### src/rtl/pipe_ifq_pkg.sv
// rtl/pipe_ifq_pkg.sv - shared CPU constants: opcodes, IF queue depth and NOP encoding
package pipe_ifq_pkg;

    // Default instruction queue depth and the word shown to ID when the queue is empty.
    localparam int          IFQ_DEPTH = 4;
    localparam logic [31:0] NOP_INST  = 32'h0000_0000;

    typedef enum logic [5:0] {
        OP_RTYPE = 6'h00,
        OP_J     = 6'h02,
        OP_JAL   = 6'h03,
        OP_BEQ   = 6'h04,
        OP_BNE   = 6'h05,
        OP_ADDI  = 6'h08,
        OP_ANDI  = 6'h0c,
        OP_ORI   = 6'h0d,
        OP_LUI   = 6'h0f,
        OP_LW    = 6'h23,
        OP_SW    = 6'h2b
    } opcode_e;

    // One queue entry: PC+4 in the upper word, instruction in the lower word.
    typedef struct packed {
        logic [31:0] pc4;
        logic [31:0] inst;
    } ifq_entry_t;

    function automatic logic [5:0] inst_opcode(input logic [31:0] inst);
        return inst[31:26];
    endfunction

endpackage

### src/rtl/pipe_ifq_ram.sv
// rtl/pipe_ifq_ram.sv - DEPTH x 64 entry storage, one write port, one async read port
module pipe_ifq_ram
    import pipe_ifq_pkg::*;
#(
    parameter int DEPTH = IFQ_DEPTH,
    parameter int AW    = $clog2(DEPTH)
) (
    input  logic          clk,     // rising-edge write clock
    input  logic          rst_n,   // async active-low, clears every slot
    input  logic          we,      // write enable
    input  logic [AW-1:0] waddr,   // write slot
    input  ifq_entry_t    wdata,   // entry to store
    input  logic [AW-1:0] raddr,   // read slot
    output ifq_entry_t    rdata    // combinational read data
);

    ifq_entry_t mem_q [DEPTH];
    ifq_entry_t mem_d [DEPTH];

    always_comb begin
        mem_d = mem_q;
        if (we) begin
            mem_d[waddr] = wdata;
        end
    end

    always_ff @(posedge clk or negedge rst_n) begin
        if (!rst_n) begin
            mem_q <= '{default: '0};
        end else begin
            mem_q <= mem_d;
        end
    end

    assign rdata = mem_q[raddr];

endmodule

### src/rtl/pipe_ifq.sv
// rtl/pipe_ifq.sv - show-ahead instruction fetch queue between IF and ID stages
module pipe_ifq
    import pipe_ifq_pkg::*;
#(
    parameter int          DEPTH = IFQ_DEPTH,
    parameter logic [31:0] NOP   = NOP_INST
) (
    input  logic                     Clk,      // sole clock
    input  logic                     Clrn,     // async active-low reset
    input  logic                     F_Valid,  // fetch offers an entry
    input  logic [31:0]              F_Pc4,    // offered PC+4
    input  logic [31:0]              F_Inst,   // offered instruction
    output logic                     F_Ready,  // queue can accept
    input  logic                     Wirid,    // ID consumes head entry
    input  logic                     Flush,    // redirect: discard everything
    output logic                     D_Valid,  // head entry valid
    output logic [31:0]              D_Pc4,    // head PC+4
    output logic [31:0]              D_Inst,   // head instruction
    output logic [$clog2(DEPTH):0]   Count     // occupancy
);

    localparam int PW = $clog2(DEPTH);
    localparam int CW = PW + 1;

    logic [PW-1:0] wr_ptr_q, wr_ptr_d;
    logic [PW-1:0] rd_ptr_q, rd_ptr_d;
    logic [CW-1:0] count_q,  count_d;

    logic       push;
    logic       pop;
    ifq_entry_t wr_entry;
    ifq_entry_t rd_entry;

    // Ready depends only on registered occupancy, so a full queue never
    // accepts in the same cycle that ID frees a slot.
    assign F_Ready = (count_q < CW'(DEPTH));
    assign D_Valid = (count_q != '0);
    assign Count   = count_q;

    assign push = F_Valid && F_Ready && !Flush;
    assign pop  = Wirid && D_Valid && !Flush;

    assign wr_entry.pc4  = F_Pc4;
    assign wr_entry.inst = F_Inst;

    always_comb begin
        wr_ptr_d = wr_ptr_q;
        rd_ptr_d = rd_ptr_q;
        count_d  = count_q;
        if (Flush) begin
            wr_ptr_d = '0;
            rd_ptr_d = '0;
            count_d  = '0;
        end else begin
            // Pointers are power-of-two wide, so +1 wraps DEPTH-1 -> 0 naturally.
            if (push) begin
                wr_ptr_d = wr_ptr_q + PW'(1);
            end
            if (pop) begin
                rd_ptr_d = rd_ptr_q + PW'(1);
            end
            if (push && !pop) begin
                count_d = count_q + CW'(1);
            end else if (pop && !push) begin
                count_d = count_q - CW'(1);
            end
        end
    end

    always_ff @(posedge Clk or negedge Clrn) begin
        if (!Clrn) begin
            wr_ptr_q <= '0;
            rd_ptr_q <= '0;
            count_q  <= '0;
        end else begin
            wr_ptr_q <= wr_ptr_d;
            rd_ptr_q <= rd_ptr_d;
            count_q  <= count_d;
        end
    end

    pipe_ifq_ram #(
        .DEPTH (DEPTH)
    ) u_ram (
        .clk   (Clk),
        .rst_n (Clrn),
        .we    (push),
        .waddr (wr_ptr_q),
        .wdata (wr_entry),
        .raddr (rd_ptr_q),
        .rdata (rd_entry)
    );

    // Stale slot contents are masked so ID sees a clean NOP bubble when empty.
    assign D_Pc4  = D_Valid ? rd_entry.pc4  : 32'h0;
    assign D_Inst = D_Valid ? rd_entry.inst : NOP;

endmodule
### config.mk
export PLATFORM = asap7
export DESIGN_NAME = pipe_ifq
export DESIGN_NICKNAME = d
export VERILOG_FILES = /design/src/rtl/pipe_ifq_pkg.sv /design/src/rtl/pipe_ifq_ram.sv /design/src/rtl/pipe_ifq.sv
export SDC_FILE = /design/constraint.sdc
export NUM_CORES = 1
export LEC_CHECK = 0
export ABC_CLOCK_PERIOD_IN_PS = 390
export CORE_ASPECT_RATIO = 0.8
export CORE_MARGIN = 3
export CORE_UTILIZATION = 50
export CORNER = TC
export CTS_CLUSTER_DIAMETER = 15
export CTS_CLUSTER_SIZE = 30
export DETAILED_ROUTE_END_ITERATION = 7
export DONT_BUFFER_PORTS = 1
export GPL_ROUTABILITY_DRIVEN = 0
export PLACE_DENSITY = 0.68
export RECOVER_POWER = 50
export SLEW_MARGIN = 20
export SYNTH_ARGS = -nofsm -noshare
export SYNTH_HDL_FRONTEND = slang
export SYNTH_SLANG_ARGS = --single-unit
### constraint.sdc
# times in ps, capacitances in fF
create_clock -name Clk -period 390 [get_ports Clk]
set_input_delay 19.5 -clock Clk [delete_from_list [all_inputs] [get_ports Clk]]
set_output_delay 19.5 -clock Clk [all_outputs]
set_load 2 [all_outputs]
# Yosys cells after proc, flatten, opt, wreduce, memory -nomap -nowiden
# Index checks and enable logic that the tools add are counted.
# totals
ff_bits	263
n_memories	0
inputBits	69
word_cells	50
out_inout_bits	69
mem_bits_ro	0
latch_bits	0
ram_bits	0
# classes
n_div	0
mul	0
n_reduce_logical	14
bitwise_logic	2
mux	15
n_lt_le_gt_ge	4
add_sub_neg	4
eq_ne	0
shift	0
# ops
operator	n
256-bit bitwise mux	1
64-bit two-way mux	3
64-bit binary-select mux with 2-bit select	1
64-bit demux with 2-bit select	1
32-bit two-way mux	2
3-bit two-way mux	3
2-bit two-way mux	4
1-bit logical AND	7
3-bit >= comparator (second input constant)	2
2-bit inverter with 3-bit output	2
3-bit nonzero test	2
2-bit by 1-bit adder with 2-bit output (second input constant)	2
2-bit nonzero test	2
3-bit by 1-bit adder with 3-bit output (second input constant)	1
1-bit zero test	3
3-bit by 1-bit < comparator with 1-bit output (second input constant)	1
3-bit < comparator (second input constant)	1
3-bit by 1-bit subtractor with 3-bit output (second input constant)	1

# Depth between registers and ports, before layout
# Gate-level depths: netlist of the first run.
# logic_depth
ltp_word	8
ltp_mapped	8
mapped_depth_nobuf	7

# By module
# A second synthesis of the first run with hierarchy kept.
# hier_totals
hier_cells	1548
area_unflattened_um2	212.474
# modules_own_cells
module	instances	area_each_um2	cells_each	seq_area_each_um2
pipe_ifq_ram	1	199.061	1422	97.044
pipe_ifq	1	13.414	126	2.654

# Worst setup path before layout of the first run
# No wires, ideal clock.
# synth_path
kind	register -> register
startpoint	reg count_q[2], in the netlist Count[2]
endpoint	reg count_q[1], in the netlist Count[1]
path_stages_with_launch	9
arrival_ps	290.7
n_path_buf	1
required_ps	363.5
setup_time_ps	26.5
setup_slack_ps	72.8
synth_period_minus_slack_ps	317.2
cell_sequence	DFFASRHQNx1 BUFx3 NAND3x1 NAND2x1 AND3x1 FAx1 INVx1 OR5x1 OAI21x1
# synth_via
elab_chain_cells	7
word_cells_on_any_way	13
cone_classes	order compare (1); mux (2); reduce/logical (10)
# synth_rtl
element	line_no	text
from (decl)	pipe_ifq.sv:27	logic [CW-1:0] count_q, count_d;
from (signal assigned)	pipe_ifq.sv:78	count_q <= count_d;
branches (longest 7 deep; another with 3-bit < comparator)	-	
# Several ways; the timed one is not identified.
# A chain may end at the register's enable or synchronous reset.

# Worst setup path after layout of the first run
# layout_path
startpoint	reg count_q[1], in the netlist Count[1]
endpoint	out D_Inst[2]
# layout_via
elab_chain_cells	2
# layout_rtl
element	line_no	text
3-bit nonzero test	pipe_ifq.sv:37	assign D_Valid = (count_q != '0);
32-bit two-way mux	pipe_ifq.sv:96	assign D_Inst = D_Valid ? rd_entry.inst : NOP;
to (decl)	pipe_ifq.sv:18	output logic [31:0] D_Inst,
# Every way passes these cells.

==> out/qor.csv, run 1 <==
metric,value,unit
worstPathArrival,357,ps
criticalPathCategory,register to output port,
cp_max_fo,66,
fp.dieW,28.6,um
postRouteWirelength,4340,um
ioPinCount,138,
vias_per_cell,6.77,
cp-end-kind,output port,
synth_area,204,um^2
powerDensity,17700,nW/um^2
path_clk_slew,21,ps
vdd_drop_max,6130,uV
setup_tns,0,ps
maxCapViolations,0,
required,371,ps
violations,max-slew violations,
layout_commonest_cell,BUFx2,
dp_hpwl,2560,um
coreArea,395,um^2
dr.pass1.iters,4,
layout_common_cells,"BUFx2 (405), DFFASRHQNx1 (263), TIEHIx1 (263)",
die_y,24.1,um
cts.sinks,263,
ant_nets,0,
synth_top_area_share,0.489,
synth_warnings,1,
skew,7.05,ps
worst_pin_slew,420,ps
startpoint_type,register,
worst_hold_path_type,input pin to register,
rows,65,
port_buffers,0,
ff_latch_area,99.7,um^2
synth_cell_types,30,
drive_gt1_frac,0.413,
cts_tree,done,
grt_max_degree,264,
vias,14300,
numCtsBuffers,12,
avgSynthCellArea,0.148,um^2
grt_pass1_vias,12600,
ys_seq_elements,263,
rsz0062_at_grt,false,
wl_m4,450,um
power.leakage,163,nW
die-area,687,um^2
finalHoldViolations,0,
min_period,376,ps
grt_pass1_wl,6700,um
drt-m2-wl,1660,um
slew_violations,165,
htree_levels,1,
setup_viol,0,
start_util,0.516,
dp.cells,1686,
period_share,0.965,
fmax,2.66,GHz
clockBufferDepth,3,
hold_slack,2.23,ps
multi_input_area,84.0,um^2
area_growth_syn_to_layout,18.5,%
finalNonFillerCells,2105,
drt-wirelength-per-cell,2.06,um
fin_nets,2045,
drtIter0Drc,320,
synth.largest_area_cell,DFFASRHQNx1,
clk_latency,82,ps
nFillCells,2000,
drc,0,
clockRootBuffer,BUFx8,
antenna_cells,0,
overflow,0,
m3_length,2080,um
status,"finished, violations left",
synth-seq-area-share,0.489,
p_total,0.00428,W
grt.total_usage,0.0724,
synth.area.top_cells,"DFFASRHQNx1 (49%), NOR2x1 (11%), AO21x2 (8.4%)",
synthCells,1381,
relSlewSlack,-0.311,
report_power, final:
part | leakage [nW] | switching [W] | internal [W] | total (W)
clock | 5.99 | 0.000253 | 0.000206 | 0.000459
combinational | 109 | 0.000951 | 0.00119 | 0.00214
sequential | 47.8 | 0.000318 | 0.00136 | 0.00168
total | 163 | 0.00152 | 0.00276 | 0.00428
worst max-delay path: stages, from the launching register on:
cell and delay, ps:
DFFASRHQNx1 89, NAND3x1 40, BUFx4f 68, OA21x2 47
flip-flops by register name (all words and copies together) (netlist names):
register,cells
u_ram.mem_q,256
Count,3
rd_ptr_q,2
wr_ptr_q,2
cells by family (layout without fill, tap and decap cells):
logic type / count (synthesis) / after routing / share of synthesized area
AO/OA/AOI/OAI: 455 / 455 / 0.231
XOR/XNOR: 2 / 2 / 0.00157
adder cells (fa/ha/maj): 1 / 1 / 0.00100
buffers and inverters: 249 / 581 / 0.0963
flip-flops: 263 / 263 / 0.489
other: 1 / 263 / 0.000215
AND/OR/NAND/NOR: 410 / 410 / 0.180
cell type report:
| type | instances | share of cell area |
|---|---|---|
| clock buffer | 13 | 0.0155 |
| tie | 263 | 0.0477 |
| tap | 130 | 0.0157 |
| inverter | 140 | 0.0255 |
| multi-input combinational | 868 | 0.348 |
| sequential | 263 | 0.413 |
| clock inverter | 1 | 0.000483 |
| timing repair buffer | 427 | 0.134 |
metal layers:
metal | track usage | part of all wire | vias up
M1 | - | - | 5431
M2 | 0.176 | 0.38 | 7886
M3 | 0.142 | 0.48 | 822
M4 | 0.0209 | 0.10 | 111
M5 | 0.0141 | 0.033 | 0
M6 | 0 | 0 | 0
M7 | 0 | 0 | -
synth_stat cells:
| library cell | number |
|---|---|
| OR5x1 | 2 |
| BUFx4f | 6 |
| INVx2 | 1 |
| BUFx2 | 45 |
| TIEHIx1 | 1 |
| INVx1 | 139 |
| OR2x2 | 2 |
| AND5x2 | 3 |
| AND5x1 | 1 |
| NOR3x1 | 1 |
| NAND2x1 | 132 |
| NOR2x1 | 256 |
| AND2x2 | 4 |
| NAND3x1 | 1 |
| OAI21x1 | 2 |
| BUFx12f | 21 |
| OA21x2 | 68 |
| XNOR2x2 | 2 |
| AND4x1 | 3 |
| OA211x2 | 128 |
| AND3x1 | 3 |
| AO21x2 | 167 |
| FAx1 | 1 |
| OR4x1 | 1 |
| BUFx3 | 24 |
| AO21x1 | 89 |
| AO221x1 | 1 |
| DFFASRHQNx1 | 263 |
| BUFx6f | 13 |
| OR3x1 | 1 |
what timing repair did:
action	in CTS	in global routing
endpoints found under the setup margin	4	18
setup buffers	0	0
pin swaps	0	0
hold endpoints to repair	526	157
hold buffers	342	60
metrics by stage:
| stage | util | area [um^2] | setup slack (ps) |
|---|---|---|---|
| after floorplan | - | 215 | 72.8 |
| final | 0.611 | 241 | 13.7 |
| after global placement | 0.527 | 208 | 78.4 |
| after detailed placement | 0.527 | 208 | 75.1 |
| after global routing | 0.611 | 241 | 1.56 |
| after CTS | 0.600 | 237 | 11.5 |
path summary, 6_finish.rpt:
check,from,slack [ps],end,depth (start not counted)
worst min-delay path,F_Pc4[6],2,u_ram.mem_q[102],4
min in group asynchronous,Clrn,14,u_ram.mem_q[142],5
worst max-delay path,Count[1],14,D_Inst[2],3
worst max register to register,Count[2],17,u_ram.mem_q[5],6
max in group asynchronous,Clrn,47,u_ram.mem_q[52],6
worst min register to register,u_ram.mem_q[42],72,u_ram.mem_q[42],2
Note: power is estimated with default switching activity, not from simulation.
==> run 2, diff against run 1 <==
Settings changed: ABC_AREA from default to 1.
==> out/qor.csv, run 2 <==
metric,value,unit
required,371,ps
synth_warnings,1,
drtIter0Drc,319,
drc,0,
worstPathArrival,392,ps
drt-wirelength-per-cell,2.27,um
place_area,205,um^2
synth_area,196,um^2
finalHoldViolations,0,
postLayoutCellArea,240,um^2
drt-m2-wl,1640,um
crit_family,compound AO/OA/AOI/OAI gates,
clockBufferDepth,3,
largest_register_ffs,256,
wl_m4,543,um
synth.largest_area_cell,DFFASRHQNx1,
synth-seq-area-share,0.508,
die-area,668,um^2
synth_cell_types,25,
htree_levels,1,
path_clk_slew,24,ps
grt_pass1_vias,12500,
violations,"max-slew violations, negative setup slack",
status,"finished, violations left",
area_growth_syn_to_layout,22.4,%
overflow,0,
port_buffers,0,
slew_violations,166,
vias,14300,
max_stage_delay,73,ps
hold_slack,0.199,ps
dp_hpwl,2550,um
die_y,23.7,um
dpl_worst_slack,71.6,ps
cp-end-kind,output port,
start_util,0.514,
grt.total_usage,0.0776,
vias_per_cell,7.12,
ioPinCount,138,
fp.dieW,28.2,um
async_flop_share,1.00,
synth_top_area_share,0.508,
clk_latency,81,ps
powerDensity,16300,nW/um^2
worst_slack,-21.5,ps
r2r_slack,25,ps
avgSynthCellArea,0.156,um^2
coreArea,382,um^2
path_cells,BUFx6f > AO21x1 > AO21x1 > AOI21x1,
cts.sinks,263,
synth_common_cells,"AO21x1 (281), DFFASRHQNx1 (263), OAI21x1 (137)",
maxCapViolations,0,
layout_commonest_cell,BUFx2,
synthCells,1256,
drive_gt1_frac,0.314,
cp_max_fo,130,
postRouteWirelength,4570,um
crit_top_cell,AO21x1,
ys_seq_elements,263,
vdd_drop_max,9770,uV
m3_length,2230,um
setup_viol,20,
synth_ff_type,DFFASRHQNx1,
nFillCells,2009,
min_period,412,ps
clockRootBuffer,BUFx8,
grt_pass1_wl,6900,um
antenna_cells,0,
skew,7.64,ps
synth.area.top_cells,"DFFASRHQNx1 (51%), AO21x1 (13%), OAI21x1 (8.1%)",
rows,64,
worst_hold_path_type,input pin to register,
fmax,2.43,GHz
layout_common_cells,"BUFx2 (434), AO21x1 (281), DFFASRHQNx1 (263), TIEHIx1 (263), OAI21x1 (137)",
relSlewSlack,-0.310,
yosysMostFrequentCell,AO21x1,
criticalPathCategory,register to output port,
fin_util,0.630,
fin_nets,1956,
numCtsBuffers,12,
grt_max_degree,264,
power.leakage,177,nW
crit_slowest_cell,DFFASRHQNx1,
worst_pin_slew,419,ps
period_share,1.06,
postCtsSetupRepairBufs,0,
regMostFlops,u_ram.mem_q,
startpoint_type,register,
dr.pass1.iters,6,
cp_num_buf_inv,1,
cts_tree,done,
ant_nets,0,
## run 2: changes by cell type in the layout (fill, tap and decap cells not counted), sizes merged, moves of 3 or more
cell	previous run	this run
OA21	68	0
AOI21	0	68
AO21	256	387
OA211	128	0
BUF	440	474
OAI21	2	137
INV	141	15
AND4	3	0
NOR2	256	134
AND5	4	0
## run 2: metrics by stage
step / TNS (ps) / total power (W) / std cells
final: -256 / 0.00392 / 2014
after global routing: -70.1 / 0.00407 / 2014
after CTS: 0 / 0.00389 / 1899
after detailed placement: 0 / 0.00328 / 1566
after global placement: 0 / 0.00326 / 1566
after floorplan: 0 / 0.00308 / 1518
## run 2: cell families after synthesis
group | share of synthesized area
flops | 0.508
compound gates | 0.302
other cells | 0.000223
simple gates | 0.125
buf+inv | 0.0624
fa+ha+maj | 0.00104
xor+xnor | 0.000817
## run 2: worst min-delay path: cells and delay by family
family                 cells  cell delay [ps]
buffers and inverters      3               57
AOI/OAI and AO/OA          1               21
## run 2: repair_timing
item | 4_1_cts | 5_1_grt
endpoints found under the hold margin | 526 | 180
hold buffers | 319 | 112
setup endpoints to repair | 0 | 0
## run 2: area by class of cell
type,instances,area [um^2],share of cell area
clock buffer,13,3.73,0.0155
timing repair buffer,461,36.5,0.152
clock inverter,1,0.117,0.000485
multi-input combinational,871,84.3,0.351
tie,263,11.5,0.0479
inverter,14,0.714,0.00297
tap,128,3.73,0.0155
sequential,263,99.7,0.415
## run 2: path summary, 6_finish.rpt
| kind | from | endpoint | depth (start not counted) |
|---|---|---|---|
| worst max-delay path | rd_ptr_q[0] | D_Inst[6] | 4 |
| worst min-delay path | F_Pc4[15] | u_ram.mem_q[47] | 4 |
| worst max register to register | Count[2] | u_ram.mem_q[251] | 7 |
| worst min register to register | u_ram.mem_q[209] | u_ram.mem_q[209] | 1 |
| max in group asynchronous | Clrn | u_ram.mem_q[19] | 6 |
| min in group asynchronous | Clrn | u_ram.mem_q[179] | 5 |
## run 2: per-layer routing
metal  track usage  part of all wire
M2           0.183              0.36
M5          0.0149             0.034
M3           0.154              0.49
M4          0.0264              0.12
M6               0                 0
M7               0                 0
## run 2: report_power, final
group / switching (W) / internal, W
Clock: 0.000254 / 0.000206
Combinational: 0.000895 / 0.000885
Sequential: 0.000298 / 0.00138
Total: 0.00145 / 0.00248
==> run 3, diff against run 2 <==
Settings changed: CORE_ASPECT_RATIO 0.8 to default.
==> out/qor.csv, run 3 (same netlist as run 2, synthesis figures left out) <==
metric,value,unit
status,"finished, violations left",
violations,"max-slew violations, negative setup slack",
clk_latency,92,ps
rsz0062_at_grt,false,
path_clk_slew,34,ps
postRouteWirelength,4670,um
grt_pass1_vias,12800,
power.leakage,183,nW
dp.cells,1584,
ioPinCount,138,
finalNonFillerCells,2175,
grt_max_degree,237,
powerDensity,15700,nW/um^2
coreArea,384,um^2
overflow,0,
startpoint_type,register,
fin_nets,2101,
grt_pass1_wl,6850,um
drtIter0Drc,256,
vias_per_cell,6.86,
grt.total_usage,0.0768,
p_total,0.00391,W
skew,6.55,ps
clockRootBuffer,BUFx4,
nFillCells,1907,
cp_max_fo,130,
dp_hpwl,2600,um
layout_commonest_cell,BUFx2,
dr.pass1.iters,4,
multi_input_area,84.2,um^2
slew_violations,56,
fmax,2.56,GHz
worstPathArrival,371,ps
worst_pin_slew,338,ps
die_y,25.8,um
vdd_drop_max,5430,uV
ff_latch_area,99.7,um^2
setup_viol,1,
fin_util,0.648,
relSlewSlack,-0.0569,
antenna_cells,0,
port_buffers,0,
criticalPathCategory,register to output port,
numCtsBuffers,12,
largest_register_ffs,256,
holdPathStages,5,
drive_gt1_frac,0.362,
required,371,ps
worst_hold_path_type,input pin to register,
start_util,0.511,
layout_common_cells,"BUFx2 (578), AO21x1 (281), DFFASRHQNx1 (263), TIEHIx1 (263), OAI21x1 (137)",
dpl_worst_slack,68.3,ps
ant_nets,0,
die-area,666,um^2
cts.sinks,263,
cp-end-kind,output port,
r2r_slack,21,ps
finalHoldViolations,0,
hp-start,F_Inst[0],
rr_startpoint,Count[2],
maxCapViolations,0,
htree_levels,1,
r2r_end,u_ram.mem_q[211],
vias,14900,
min_period,390,ps
worst_slack,-0.0513,ps
holdPathEnd,u_ram.mem_q[0],
drt-wirelength-per-cell,2.14,um
cts_tree,done,
r2r_cells,8,
regMostFlops,u_ram.mem_q,
rows,72,
clockBufferDepth,3,
fp.dieW,25.8,um
drc,0,
area_growth_syn_to_layout,26.8,%
period_share,1.00,
-- run 3: worst max path at each step --
stage	startpoint	end	depth (start not counted)
floorplan	Count[2]	Count[1]	8
global placement	Count[0]	Count[1]	8
detailed placement	Count[1]	Count[1]	8
CTS	rd_ptr_q[0]	D_Pc4[1]	5
global route	rd_ptr_q[0]	D_Inst[9]	4
finish	rd_ptr_q[0]	D_Pc4[28]	4
-- run 3: where the power goes --
part	internal [W]	switching [W]	total (W)
clock network	0.000105	0.000236	0.000341
logic	0.000958	0.000930	0.00189
registers	0.00138	0.000297	0.00168
total	0.00244	0.00146	0.00391
-- run 3: what timing repair did --
item / 4_1_cts / 5_1_grt
hold endpoints to repair: 526 / 219
setup buffers: 0 / 3
endpoints found under the setup margin: 0 / 46
hold buffers: 323 / 248
-- run 3: critical path, stage by stage, from the launching register on --
cell and delay [ps]:
DFFASRHQNx1 70, BUFx12 47, AO21x1 52, AO21x1 26
AOI21x1 21
-- run 3: layout make-up --
cell class / instances / area share
clock inverter: 1 / 0.000469
tie: 263 / 0.0462
timing repair buffer: 606 / 0.187
clock buffer: 13 / 0.00826
inverter: 14 / 0.00305
multi-input combinational: 871 / 0.338
tap: 144 / 0.0169
sequential: 263 / 0.400
-- run 3: routing by layer --
layer / part of all wire / GRT usage / routed length [um]
M2: 0.34 / 0.171 / 1590
M3: 0.51 / 0.156 / 2360
M4: 0.12 / 0.0282 / 553
M5: 0.035 / 0.0187 / 162
M6: 0 / 0 / 0
M7: 0 / 0 / 0
-- run 3: metrics by stage --
stage | hold WS, ps | setup TNS [ps] | instance area, um^2
floorplan | -1.66 | 0 | 208
global placement | 11.6 | 0 | 205
detailed placement | 10.2 | 0 | 205
CTS | -77.7 | 0 | 231
global route | 0.252 | 0 | 249
finish | 5.20 | -0.0513 | 249
